### config.mk
export PLATFORM = asap7
export DESIGN_NAME = mem_port_arbiter
export DESIGN_NICKNAME = d
export VERILOG_FILES = /design/src/rtl/mem_port_arbiter_pkg.sv /design/src/rtl/rr_arb2.sv /design/src/rtl/mem_port_arbiter.sv
export SDC_FILE = /design/constraint.sdc
export NUM_CORES = 1
export LEC_CHECK = 0
export BUFFER_PORTS_ARGS = -buffer_cell BUFx2_ASAP7_75t_R
export CORE_ASPECT_RATIO = 1.75
export CORE_UTILIZATION = 43
export CORNER = WC
export CTS_CLUSTER_DIAMETER = 20
export CTS_CLUSTER_SIZE = 28
export DETAILED_ROUTE_END_ITERATION = 10
export PLACE_DENSITY = 0.8
export SLEW_MARGIN = 10
export SYNTH_ARGS = -nofsm -noshare
export SYNTH_HDL_FRONTEND = slang
export SYNTH_HIERARCHICAL = 1
export SYNTH_MINIMUM_KEEP_SIZE = 0
export SYNTH_SLANG_ARGS = --single-unit
### constraint.sdc
# times in ps, capacitances in fF
create_clock -name clk -period 560 [get_ports clk]
set_input_delay 112 -clock clk [delete_from_list [all_inputs] [get_ports clk]]
set_output_delay 112 -clock clk [all_outputs]
set_load 1 [all_outputs]
### src/rtl/mem_port_arbiter_pkg.sv
// mem_port_arbiter_pkg: shared state encoding, port IDs and word geometry
package mem_port_arbiter_pkg;
    typedef enum logic [1:0] {IDLE = 2'd0, ISSUE = 2'd1, RESP = 2'd2} state_t;
    localparam logic PORT_IF = 1'b0;
    localparam logic PORT_D = 1'b1;
    localparam int WORD_W = 32;
    localparam int ADDR_LSB = 2;
endpackage

### src/rtl/rr_arb2.sv
// rr_arb2: two-input round-robin arbiter with eligibility mask and registered last-grant pointer
module rr_arb2 #(
    parameter logic RESET_LAST = 1'b1
) (
    input  logic       clk,
    input  logic       reset,
    input  logic       en,
    input  logic [1:0] req,
    input  logic [1:0] mask,
    output logic       valid,
    output logic       id
);
    logic       last;
    logic [1:0] elig;
    always_comb begin
        elig = req & mask;
        valid = |elig;
        id = &elig ? ~last : elig[1];
    end
    always_ff @(posedge clk) begin
        if (reset)
            last <= RESET_LAST;
        else if (en && valid)
            last <= id;
    end
endmodule

### src/rtl/mem_port_arbiter.sv
// mem_port_arbiter: shares one synchronous word memory between fetch and data requesters
module mem_port_arbiter
    import mem_port_arbiter_pkg::*;
#(
    parameter int ADDR_W = 32,
    parameter int DATA_W = WORD_W,
    parameter int RESET_PRIO_IF = 1,
    localparam int BE_W = DATA_W / 8
) (
    input  logic                     clk,
    input  logic                     reset,
    input  logic                     if_req,
    input  logic [ADDR_W-1:0]        if_addr,
    output logic                     if_ack,
    output logic [DATA_W-1:0]        if_rdata,
    output logic                     if_err,
    input  logic                     d_req,
    input  logic                     d_we,
    input  logic [BE_W-1:0]          d_be,
    input  logic [ADDR_W-1:0]        d_addr,
    input  logic [DATA_W-1:0]        d_wdata,
    output logic                     d_ack,
    output logic [DATA_W-1:0]        d_rdata,
    output logic                     d_err,
    output logic                     mem_en,
    output logic                     mem_we,
    output logic [BE_W-1:0]          mem_be,
    output logic [ADDR_W-ADDR_LSB-1:0] mem_addr,
    output logic [DATA_W-1:0]        mem_wdata,
    input  logic [DATA_W-1:0]        mem_rdata,
    output logic                     busy
);
    state_t     state;
    state_t     state_n;
    logic       gnt_port;
    logic       gnt_err;
    logic       gnt_we;
    logic       arb_en;
    logic [1:0] arb_req;
    logic [1:0] arb_mask;
    logic       win_valid;
    logic       win_id;
    logic       win_we;
    logic       win_err;
    logic       rd_ok;

    rr_arb2 #(.RESET_LAST(RESET_PRIO_IF != 0)) u_arb (
        .clk(clk),
        .reset(reset),
        .en(arb_en),
        .req(arb_req),
        .mask(arb_mask),
        .valid(win_valid),
        .id(win_id)
    );

    always_comb begin
        arb_en = state != ISSUE;
        arb_req = {d_req, if_req};
        arb_mask = state == RESP ? (gnt_port == PORT_D ? 2'b01 : 2'b10) : 2'b11;
        win_we = win_id == PORT_D && d_we;
        win_err = win_id == PORT_D ? (d_addr[1:0] != 2'b00 || (d_we && d_be == '0)) : if_addr[1:0] != 2'b00;
        state_n = state == ISSUE ? RESP : win_valid ? ISSUE : IDLE;
        rd_ok = !gnt_err && !gnt_we;
        if_ack = state == RESP && gnt_port == PORT_IF;
        d_ack = state == RESP && gnt_port == PORT_D;
        if_err = if_ack && gnt_err;
        d_err = d_ack && gnt_err;
        if_rdata = if_ack && rd_ok ? mem_rdata : '0;
        d_rdata = d_ack && rd_ok ? mem_rdata : '0;
        busy = state != IDLE;
    end

    always_ff @(posedge clk) begin
        if (reset) begin
            state <= IDLE;
            gnt_port <= PORT_IF;
            gnt_err <= 1'b0;
            gnt_we <= 1'b0;
            mem_en <= 1'b0;
            mem_we <= 1'b0;
            mem_be <= '0;
            mem_addr <= '0;
            mem_wdata <= '0;
        end else begin
            state <= state_n;
            mem_en <= 1'b0;
            mem_we <= 1'b0;
            if (arb_en && win_valid) begin
                gnt_port <= win_id;
                gnt_err <= win_err;
                gnt_we <= win_we;
                mem_en <= !win_err;
                mem_we <= win_we && !win_err;
                mem_be <= win_we ? d_be : '1;
                mem_addr <= win_id == PORT_D ? d_addr[ADDR_W-1:ADDR_LSB] : if_addr[ADDR_W-1:ADDR_LSB];
                mem_wdata <= win_we ? d_wdata : '0;
            end
        end
    end
endmodule

---- Word-level counts from Yosys, hierarchy flattened ----
Index checks and enable logic that the tools add are counted.
operators by class
  eq/ne operators ......................... 3
  mux-type cells .......................... 11
  reductions and logical operators ........ 23
  bitwise logic cells ..................... 4
operators with widths
  cell                                                  number
  two-way mux 32 bit                                    3
  two-way mux 30 bit                                    1
  logical AND 1 bit                                     11
  two-way mux 2 bit                                     3
  nonzero test 2 bit                                    3
  OR reduction 2 bit                                    3
  zero test 4 bit                                       1
  two-way mux 4 bit                                     1
  zero test 1 bit                                       3
  two-way mux 1 bit                                     3
  inverter 1 bit                                        3
  AND 2 bit                                             1
  equality test 2 x 1 -> 1 bit (second input constant)  1
  equality test 2 bit (second input constant)           1
  != test 2 x 1 -> 1 bit (second input constant)        1
  AND reduction 2 bit                                   1
  logical OR 1 bit                                      1
word-level totals
  register bits after elaboration ......... 74
  output and inout bits ................... 137
  logic and storage cells ................. 52
  input port bits ......................... 137

---- Logic depth before layout (Yosys ltp) ----
Gate-level depths: netlist of run 1.
  word-level depth ........................ 8
  gate-level depth with buffers ........... 13
  mapped depth without buffers ............ 8

---- Hierarchy ----
Netlist of run 1, hierarchy kept.
by module, submodules not included
  module            cells an instance  seq. area each (µm²)  times used  area each (µm²)
  mem_port_arbiter  469                21.287                1           64.050
  rr_arb2           9                  0.292                 1           1.312

---- Worst setup path after synthesis of run 1 ----
Ideal clock, no wire load.
  kind .................................... reg-to-reg
  from .................................... register state[0]
  to ...................................... register mem_wdata[22]
  library setup time ...................... 8.4 ps
  arrival time ............................ 537.9 ps
  path slack .............................. 13.7 ps
  stages on the path, launching flop included .. 13
  required time ........................... 551.6 ps
  cell sequence ........................... DFFHQNx1 INVx2 OR3x1 BUFx6f OA211x2 BUFx6f BUFx6f AND2x4 OA211x2 BUFx6f BUFx12f AO22x2 AND2x4
between the ends
  word-level cells in the longest chain between the ends .. 7
  elaborated cells between the ends (all ways) .. 10
  those cells by class .................... eq/ne: 2; mux: 3; bitwise: 1; reduce/logical: 4
RTL lines
  what                      RTL line                text
  start: declaration        mem_port_arbiter.sv:33  state_t state;
  start signal: assignment  mem_port_arbiter.sv:86  state <= state_n;
  equality test 2 bit *     mem_port_arbiter.sv:60  arb_mask = state == RESP ? (gnt_port == PORT_D ? 2'b01 : 2'b10) : 2'b11;
  two-way mux 2 bit *       mem_port_arbiter.sv:60
  via arb_mask[1]           mem_port_arbiter.sv:40  logic [1:0] arb_mask;
  AND 2 bit *               rr_arb2.sv:16           elig = req & mask;
  AND reduction 2 bit       rr_arb2.sv:18           id = &elig ? ~last : elig[1];
  two-way mux 1 bit *       rr_arb2.sv:18
  via win_id                mem_port_arbiter.sv:42  logic win_id;
  logical AND 1 bit *       mem_port_arbiter.sv:61  win_we = win_id == PORT_D && d_we;
  two-way mux 32 bit *      mem_port_arbiter.sv:97  mem_wdata <= win_we ? d_wdata : '0;
  end signal: assignment    mem_port_arbiter.sv:97
  end: declaration          mem_port_arbiter.sv:29  output logic [DATA_W-1:0] mem_wdata,
The timed path passes the listed nets; every way through them passes the cells marked *.
A chain may end at the register's enable or synchronous reset.

---- Final worst setup path of run 1 ----
  from .................................... register state[0]
  to ...................................... output if_rdata[16]
between the ends
  word-level cells in the longest chain between the ends .. 4
RTL lines
  what                 RTL line                text
  equality test 2 bit  mem_port_arbiter.sv:65  if_ack = state == RESP && gnt_port == PORT_IF;
  logical AND 1 bit    mem_port_arbiter.sv:65
  logical AND 1 bit    mem_port_arbiter.sv:69  if_rdata = if_ack && rd_ok ? mem_rdata : '0;
  two-way mux 32 bit   mem_port_arbiter.sv:69
  end: declaration     mem_port_arbiter.sv:15  output logic [DATA_W-1:0] if_rdata,
Every way passes these cells.

==> impl_metrics.csv, run 1 <==
group,metric,value,unit
power,sw_frac_of_total,0.260,
yosys,synthCells,478,
critical_path,ff2ff_path_depth,8,
critical_path,max_stage_delay,89,ps
yosys,yosysWarnings,33,
drt,m2_length,510,um
floorplan,ioPinCount,274,
placed_design,dp_hpwl,1280,um
yosys,syn_area,65.4,um2
global_routing,grt_pass1_wl,2370,um
sta,grt_setup_unrepaired,"true",
clock_tree,numCtsBuffers,9,
yosys,synth.top_cells.by_area,"DFFHQNx1 33%, AND2x4 19%, AOI211x1 8.3%",
drt,avgRoutedWirePerCell,1.86,um
sta,finalCriticalPeriod,550,ps
critical_path,cp-end-kind,"output port",
yosys,synth.avg_cell_area,0.137,um2
placed_design,finalWeightedCongestion,0.531,
critical_path,crit_path_start_kind,"flip-flop",
cells_and_area,fillerInstances,739,
power,pwr-share-clk,0.325,
global_routing,grt_max_degree,64,
critical_path,path_delay_family,"simple AND/OR/NAND/NOR gates",
floorplan,die_x,11.3,um
sta,tightest_slew,208,ps
drt,m3_length,742,um
floorplan,initial_core_util,0.434,
critical_path,cp_num_buf_inv,3,
power,comb_power_share,0.245,
min_path,hold_class,"in2reg",
drt,ant_nets,0,
sta,finalMaxSlewViolations,0,
cells_and_area,final_cell_count_no_fill,859,
critical_path,crit_fanout,16,
sta,finClkSkew,5.77,ps
critical_path,cpMaxStageDelayCell,"DFFHQNx1",
drt,dr_wl_m4,196,um
drt,vias,5068,
run_status,status,"completed",
drt,routed_wl,1600,um
power,power_frac_seq,0.430,
drt,drt-initial-drc-count,84,
drt,via_per_inst,5.90,
clock_tree,cts_tree,"built",
placed_design,dp.cells,840,
min_path,min_path_cells,3,
cells_and_area,seq_area,21.6,um2
drt,first_pass_iters,3,
cells_and_area,multi_input_area,34.5,um2
power,vdd_ir_drop_max,0.00148,V
clock_tree,insertion_delay,90,ps
sta,hold_viol,0,
yosys,synth_nets,615,
drt,drc_errors,0,
global_routing,overflow,0,
sta,fin_tns_setup,0,ps
yosys,synth_top_area_share,0.330,
yosys,synth_cell_types,29,
clock_tree,cts_buffer_depth,2,
yosys,synth_seq_cells,74,
yosys,yosysTopAreaCell,"DFFHQNx1",
power,p_per_area,3740,nW/um2
power,intPower,243,uW
cells_and_area,final_core_util,0.585,
floorplan,dieArea,207,um2
flow_run,maxCapViolations,0,
clock_tree,clk_transition_reported_paths,36,ps
global_routing,grt_pass1_vias,4898,
cells_and_area,syn2layout_area_growth,34.6,%
cells_and_area,final_common_cell,"BUFx2",
floorplan,std_cell_rows,60,
cells_and_area,n_antenna_cell,0,
clock_tree,htree_levels,3,
sta,final.period_utilization,0.982,
sta,fmax,1820,MHz
critical_path,path_cells,"INVx2 > OR3x2 > INVx4 > AND3x4 > AND2x4 > BUFx2",
clock_tree,cts_num_sinks,74,
critical_path,path_class,"reg2out",
yosys,seq_area_frac_synth,0.330,
global_routing,grt_usage,0.0902,
power,p_leak,1370,nW
sta,relSlewSlack,0.350,
cells_and_area,drive_gt1_frac,0.633,
clock_tree,root_buffer,"BUFx4",
placed_design,io_buffers,273,
critical_path,cp_num_cells,6,
floorplan,die_h,18.3,um
cells_and_area,nets,872,
critical_path,critical_path_arrival,438,ps
sta,setup_viol,0,
power,p_switching,85.5,uW
cells_and_area,final_cell_mix,"258 x BUFx2, 105 x INVx1, 87 x AND2x4",
floorplan,core_region_area,150,um2
critical_path,crit_required,448,ps
==> flip-flops by register name (all words and copies together), names as in the netlist <==
name,cells
gnt_port,1
mem_wdata,32
u_arb/last,1
state,2
mem_be,4
mem_addr,30
mem_we,1
gnt_we,1
mem_en,1
gnt_err,1
==> per-stage QoR <==
step                setup WS, ps  hold slack, ps  power (mW)  cell area [um2]
floorplan                   13.7            82.5       0.199             65.4
global placement            54.4            84.7       0.226             84.7
detailed placement          46.0            84.8       0.226             84.7
CTS                         1.35            55.7       0.332             87.5
global route               -8.02            54.2       0.340             88.0
finish                      10.2            59.7       0.330             88.0
==> worst paths after layout <==
check                                         startpoint                  endpoint  slack, ps
worst min-delay path                             d_be[0]    mem_be[0]$_SDFFE_PP0P_         60
worst min register to register  mem_addr[7]$_SDFFE_PP0P_  mem_addr[7]$_SDFFE_PP0P_         85
worst max register to register       state[0]$_SDFF_PP0_  mem_addr[9]$_SDFFE_PP0P_         46
worst max-delay path                 state[0]$_SDFF_PP0_              if_rdata[16]         10
==> area by class of cell <==
type | instances | share of cell area
multi-input cells | 259 | 0.392
well taps | 120 | 0.0398
flip-flops and latches | 74 | 0.245
repair buffers | 282 | 0.241
inverters | 109 | 0.0555
clock inverters | 1 | 0.000828
clock buffers | 14 | 0.0263
==> routing by layer <==
metal  track usage  part of all wire
M5          0.0593             0.092
M7               0                 0
M6               0                 0
M2           0.166              0.32
M3           0.180              0.47
M4          0.0391              0.12
==> synthesized netlist by cell type (all sizes together) <==
library cell	n
AND2	99
AND4	2
AOI21	2
AND5	1
BUF	38
DFFHQN	74
AO21	1
OR3	3
INV	109
NOR2	4
OA211	33
AOI211	31
OA21	2
AOI221	3
AO211	1
OR4	1
OAI21	1
AND3	4
NAND3	1
AO22	33
NAND2	35
==> logic make-up after synthesis <==
kind of cell | Yosys count | synth area share
AND/OR/NAND/NOR | 150 | 0.284
flip-flops | 74 | 0.330
AO/OA/AOI/OAI | 107 | 0.237
buffers and inverters | 147 | 0.149
==> power by group through the flow <==
| stage | clock network [mW] | logic (mW) | registers, mW |
|---|---|---|---|
| 2_1_floorplan | 0 | 0.0536 | 0.146 |
| 3_3_place_gp | 0 | 0.0797 | 0.146 |
| 3_5_place_dp | 0 | 0.0802 | 0.146 |
| 4_1_cts | 0.109 | 0.0810 | 0.142 |
| 5_1_grt | 0.113 | 0.0850 | 0.142 |
| 6_report | 0.107 | 0.0808 | 0.142 |
==> tightest hold or removal path, stage by stage <==
cell      delay, ps
BUFx2            24
INVx1            15
AOI221x1         21
==> repair_timing <==
action,4_1_cts,5_1_grt
pin swaps,0,35
setup endpoints to repair,64,64
hold endpoints to repair,0,0
resized for setup,3,21
setup buffers,1,1
hold buffers,0,0
gates cloned,2,0
Power figures use the tool's default switching activity.
==> run 2, diff against run 1 <==
--- a/config.mk
+++ b/config.mk
@@ -12,7 +12,7 @@
 export CTS_CLUSTER_DIAMETER = 20
 export CTS_CLUSTER_SIZE = 28
 export DETAILED_ROUTE_END_ITERATION = 10
-export PLACE_DENSITY = 0.8
+export PLACE_DENSITY = 0.79
 export SLEW_MARGIN = 10
 export SYNTH_ARGS = -nofsm -noshare
 export SYNTH_HDL_FRONTEND = slang
==> run 2 against run 1 <==
  * Combinational power rose by 2.6%
  * Non-clock buffer count up 6
  * Sequential cell count unchanged
  * Worst hold slack improved by 2.0 ps
  * Maximum frequency increased by 0.47%
  * Die area unchanged
  * Sequential share of layout area did not move
  * Cell count increased by 1.2%
  * Register-to-register slack worse by 34 ps
  * Total power fell by 8.8%
  * Clock skew grew 0.21 ps
  * Worst setup slack improved by 2.6 ps
  * Critical path type is now reg2reg
==> impl_metrics.csv, run 2 (synthesized netlist as in run 1, its figures left out) <==
group,metric,value,unit
min_path,hold_class,"in2reg",
global_routing,overflow,0,
critical_path,path_cells,"INVx1 > OR3x2 > BUFx2 > NAND2x1 > OA211x2 > BUFx5 > NAND2x1 > OA211x2 > AOI211x1",
clock_tree,clk_transition_reported_paths,36,ps
power,p_leak,1350,nW
sta,relSlewSlack,0.342,
sta,fmax,1830,MHz
sta,finClkSkew,5.98,ps
global_routing,grt_usage,0.101,
sta,hold_viol,0,
sta,fin_tns_setup,0,ps
placed_design,dp_hpwl,1400,um
cells_and_area,final_cell_mix,"283 x BUFx2, 105 x INVx1, 87 x AND2x4",
critical_path,cp-end-kind,"flip-flop",
power,totalPowerFinal,301,uW
critical_path,r2r_start,"gnt_port$_SDFFE_PP0P_",
drt,vias,5117,
clock_tree,root_buffer,"BUFx4",
drt,avgRoutedWirePerCell,2.05,um
cells_and_area,final_core_util,0.585,
sta,setup_viol,0,
cells_and_area,n_antenna_cell,0,
drt,ant_nets,0,
sta,finalCriticalPeriod,547,ps
clock_tree,cts_tree,"built",
critical_path,path_delay_family,"buffers and inverters",
critical_path,crit_fanout,63,
floorplan,initial_core_util,0.434,
global_routing,grt_pass1_vias,5487,
critical_path,crit_required,622,ps
clock_tree,insertion_delay,90,ps
critical_path,reg2reg_slack,13,ps
floorplan,dieArea,207,um2
clock_tree,htree_levels,3,
floorplan,core_region_area,150,um2
placed_design,finalWeightedCongestion,0.553,
min_path,min_path_cells,3,
global_routing,grt_max_degree,64,
clock_tree,numCtsBuffers,9,
critical_path,max_stage_delay,94,ps
cells_and_area,largest_register_ffs,32,
clock_tree,cts.hold.buffers_added,0,
clock_tree,cts_buffer_depth,2,
cells_and_area,reg_top3,"mem_wdata (32), mem_addr (30), mem_be (4)",
min_path,hold_path_end,"mem_we$_SDFF_PP0_",
flow_run,maxCapViolations,0,
critical_path,cpMaxStageDelayCell,"DFFHQNx1",
placed_design,place_ws,53.8,ps
power,vdd_ir_drop_max,0.00140,V
cells_and_area,nets,882,
drt,drc_errors,0,
cells_and_area,syn2layout_area_growth,34.6,%
floorplan,die_h,18.3,um
min_path,hp-start,"d_addr[1]",
sta,final.period_utilization,0.977,
floorplan,ioPinCount,274,
drt,first_pass_iters,3,
critical_path,ff2ff_path_depth,9,
placed_design,io_buffers,273,
sta,tightest_slew,211,ps
power,p_per_area,3410,nW/um2
sta,finalMaxSlewViolations,0,
clock_tree,cts_num_sinks,74,
cells_and_area,final_common_cell,"BUFx2",
drt,drt-initial-drc-count,102,
critical_path,cp_num_buf_inv,3,
floorplan,std_cell_rows,60,
floorplan,die_x,11.3,um
cells_and_area,drive_gt1_frac,0.638,
sta,timing.final.ws_setup,12.8,ps
global_routing,grt_pass1_wl,2650,um
drt,routed_wl,1780,um
drt,via_per_inst,5.89,
critical_path,path_class,"reg2reg",
cells_and_area,top_register,"mem_wdata",
run_status,status,"completed",
critical_path,critical_path_arrival,609,ps
critical_path,crit_path_start_kind,"flip-flop",
critical_path,r2r-end,"mem_addr[9]$_SDFFE_PP0P_",
## run 2: worst max path at each step
stage	from	to	slack (ps)	cells after the start
after global routing	state[0]$_SDFF_PP0_	if_rdata[30]	-0.001	6
after detailed placement	state[0]$_SDFF_PP0_	mem_addr[9]$_SDFFE_PP0P_	54	8
after global placement	state[0]$_SDFF_PP0_	mem_en$_SDFF_PP0_	63	7
final	gnt_port$_SDFFE_PP0P_	mem_addr[9]$_SDFFE_PP0P_	13	9
after CTS	gnt_port$_SDFFE_PP0P_	if_rdata[30]	-4	6
after floorplan	state[0]$_SDFF_PP0_	mem_wdata[22]$_SDFFE_PP0P_	14	12
## run 2: area by class of cell
type | instances | area [um2]
flip-flops and latches | 74 | 21.6
clock buffers | 11 | 1.20
fillers | 728 | 62.5
clock inverters | 4 | 0.321
well taps | 120 | 3.50
inverters | 109 | 4.88
multi-input cells | 263 | 35.3
repair buffers | 288 | 21.2
## run 2: report_power, final
group,switching (mW),internal (mW),leakage (nW),total [mW]
Combinational,0.0394,0.0423,1120,0.0829
Sequential,0.00669,0.136,201,0.142
Clock,0.0427,0.0325,25.0,0.0752
## run 2: layer usage
layer | part of all wire | up-vias | GRT usage | routed length (um)
M7 | 0 | - | 0 | 0
M5 | 0.080 | 0 | 0.0556 | 143
M4 | 0.11 | 141 | 0.0428 | 204
M2 | 0.29 | 2559 | 0.165 | 520
M1 | - | 2063 | - | -
M6 | 0 | 0 | 0 | 0
M3 | 0.51 | 354 | 0.226 | 913
## run 2: timing repair
action / CTS / global route
cloned: 3 / 3
setup buffers: 0 / 3
endpoints found under the setup margin: 64 / 64
resized for setup: 4 / 4
pin swaps: 0 / 2
## run 2: worst register-to-register path: cells and delay by family, from the launching register on
family | cells | stage delay (ps)
compound gates | 3 | 133
buf+inv | 3 | 140
flops | 1 | 94
simple gates | 3 | 151
## run 2: through the flow
stage,cells,instance area [um2],hold slack [ps]
6_report,869,88.0,61.7
5_1_grt,869,88.0,54.0
4_1_cts,863,87.2,57.8
3_5_place_dp,845,85.0,85.3
3_3_place_gp,845,85.0,85.3
2_1_floorplan,478,65.4,82.5
==> run 3, diff against run 2 <==
--- a/config.mk
+++ b/config.mk
@@ -13,6 +13,7 @@
 export CTS_CLUSTER_SIZE = 28
 export DETAILED_ROUTE_END_ITERATION = 10
 export PLACE_DENSITY = 0.79
+export SETUP_SLACK_MARGIN = 30.0
 export SLEW_MARGIN = 10
 export SYNTH_ARGS = -nofsm -noshare
 export SYNTH_HDL_FRONTEND = slang
==> run 3 against run 2 <==
  * Die area stayed put
  * Wire length fell by 2.9%
  * Sequential cell count unchanged
  * Worst hold slack worse by 0.12 ps
  * Critical path depth down 3
  * Sequential share of layout area decreased by 1.2 points
  * Utilization increased by 3.1 points
  * Via count rose by 1.5%
  * First-iteration DRC count is 49% lower
  * Non-clock buffer count is 3 higher
  * Largest power group unchanged
==> impl_metrics.csv, run 3 (synthesized netlist as in run 1, its figures left out) <==
group,metric,value,unit
run_status,status,"completed",
drt,m2_length,543,um
critical_path,cp-end-kind,"output port",
floorplan,core_region_area,150,um2
cells_and_area,final_cell_mix,"234 x BUFx2, 105 x INVx1, 87 x AND2x4",
clock_tree,htree_levels,3,
clock_tree,numCtsBuffers,9,
clock_tree,cts_num_sinks,74,
floorplan,dieArea,207,um2
power,comb_power_share,0.262,
power,p_switching,87.2,uW
sta,finalMaxSlewViolations,0,
placed_design,io_buffers,273,
cells_and_area,nets,885,
power,power_frac_seq,0.439,
critical_path,r2r_start,"state[0]$_SDFF_PP0_",
drt,avgRoutedWirePerCell,1.98,um
sta,hold_viol,0,
min_path,hold_path_end,"mem_be[0]$_SDFFE_PP0P_",
critical_path,path_cells,"INVx2 > OR3x2 > INVx4 > AND3x4 > AND2x2 > BUFx2",
clock_tree,cts.hold.buffers_added,0,
drt,ant_nets,0,
global_routing,overflow,0,
global_routing,grt_usage,0.0972,
flow_run,maxCapViolations,0,
floorplan,die_h,18.3,um
critical_path,r2r-end,"mem_wdata[28]$_SDFFE_PP0P_",
drt,routed_wl,1730,um
clock_tree,clk_transition_reported_paths,35,ps
critical_path,ff2ff_path_depth,9,
power,pwr-share-clk,0.299,
cells_and_area,final_common_cell,"BUFx2",
cells_and_area,n_antenna_cell,0,
drt,via_per_inst,5.96,
clock_tree,insertion_delay,91,ps
cells_and_area,reg_top3,"mem_wdata (32), mem_addr (30), mem_be (4)",
sta,fin_tns_setup,0,ps
drt,first_pass_iters,3,
sta,finalCriticalPeriod,527,ps
clock_tree,cts_buffer_depth,2,
power,vdd_ir_drop_max,0.00157,V
sta,fmax,1900,MHz
critical_path,startpoint,"state[0]$_SDFF_PP0_",
critical_path,crit_required,448,ps
power,sw_frac_of_total,0.269,
clock_tree,root_buffer,"BUFx4",
sta,grt_setup_unrepaired,"true",
cells_and_area,drive_gt1_frac,0.640,
critical_path,crit_path_start_kind,"flip-flop",
placed_design,dp.cells,843,
sta,relSlewSlack,0.386,
sta,final.period_utilization,0.940,
clock_tree,cts_tree,"built",
drt,m3_length,841,um
min_path,hold_class,"in2reg",
min_path,min_path_cells,3,
power,intPower,235,uW
sta,finClkSkew,6.41,ps
placed_design,dp_hpwl,1350,um
min_path,hp-start,"d_be[0]",
critical_path,path_class,"reg2out",
cells_and_area,top_register,"mem_wdata",
floorplan,std_cell_rows,60,
critical_path,reg2reg_slack,38,ps
placed_design,finalWeightedCongestion,0.603,
floorplan,initial_core_util,0.434,
cells_and_area,final_cell_count_no_fill,872,
sta,tightest_slew,197,ps
floorplan,die_x,11.3,um
drt,drt-initial-drc-count,52,
drt,drc_errors,0,
cells_and_area,largest_register_ffs,32,
global_routing,grt_pass1_vias,5296,
power,p_leak,1600,nW
power,p_per_area,3490,nW/um2
critical_path,max_stage_delay,89,ps
critical_path,crit_fanout,8,
critical_path,critical_path_arrival,415,ps
cells_and_area,syn2layout_area_growth,41.8,%
floorplan,ioPinCount,274,
drt,vias,5196,
drt,dr_wl_m4,183,um
cells_and_area,final_core_util,0.616,
sta,setup_viol,0,
global_routing,grt_pass1_wl,2560,um
critical_path,cpMaxStageDelayCell,"DFFHQNx1",
cells_and_area,fillerInstances,755,
global_routing,grt_max_degree,53,
-- run 3: changes by cell type in the layout (fill, tap and decap cells not counted), sizes merged --
cell,delta
BUF,+5
INV,-2
-- run 3: how the worst max path moves through the flow --
stage,end,cells after the start
2_1_floorplan,mem_wdata[22]$_SDFFE_PP0P_,12
3_3_place_gp,mem_wdata[1]$_SDFFE_PP0P_,8
3_5_place_dp,mem_wdata[5]$_SDFFE_PP0P_,8
4_1_cts,d_rdata[0],6
5_1_grt,if_rdata[31],6
6_report,if_rdata[31],6
-- run 3: timing repair --
action,in CTS,in global routing
pin swaps,2,52
setup endpoints to repair,64,106
gates cloned,6,0
setup buffers,4,4
resized for setup,8,106
-- run 3: power by group through the flow --
stage                     registers (mW)  clock network (mW)  logic, mW
after floorplan                    0.146                   0     0.0540
after detailed placement           0.146                   0     0.0805
after global placement             0.146                   0     0.0795
final                              0.142              0.0969     0.0849
after CTS                          0.142              0.0983     0.0821
after global routing               0.143               0.101     0.0894
-- run 3: area by class of cell --
cell class                      instances  area, um2  area share
Clock buffer                           13       1.97      0.0212
Timing Repair Buffer                  291       25.3       0.273
Sequential cell                        74       21.6       0.233
Inverter                              109       4.88      0.0527
Multi-Input combinational cell        263       35.3       0.381
Tap cell                              120       3.50      0.0377
Clock inverter                          2      0.146     0.00157
-- run 3: stage by stage --
step / setup slack, ps / power [mW] / area, um2 / hold WS (ps)
final: 33.4 / 0.324 / 92.7 / 61.6
after floorplan: 20.7 / 0.200 / 65.5 / 82.5
after global routing: 19.4 / 0.333 / 92.7 / 58.6
after detailed placement: 48.2 / 0.227 / 84.9 / 84.8
after CTS: 32.8 / 0.323 / 88.5 / 58.4
after global placement: 60.3 / 0.226 / 84.9 / 85.3
-- run 3: routing by layer --
metal | track usage | share of wire | vias up
M4 | 0.0420 | 0.11 | 195
M6 | 0 | 0 | 0
M5 | 0.0670 | 0.094 | 0
M7 | 0 | 0 | -
M3 | 0.188 | 0.49 | 358
M2 | 0.184 | 0.31 | 2574
M1 | - | - | 2069
-- run 3: worst max-delay path, delay by kind of cell (launching register included) --
| kind | cells | cell delay, ps |
|---|---|---|
| buffers and inverters | 3 | 74 |
| DFF | 1 | 89 |
| and+or+nand+nor | 3 | 158 |
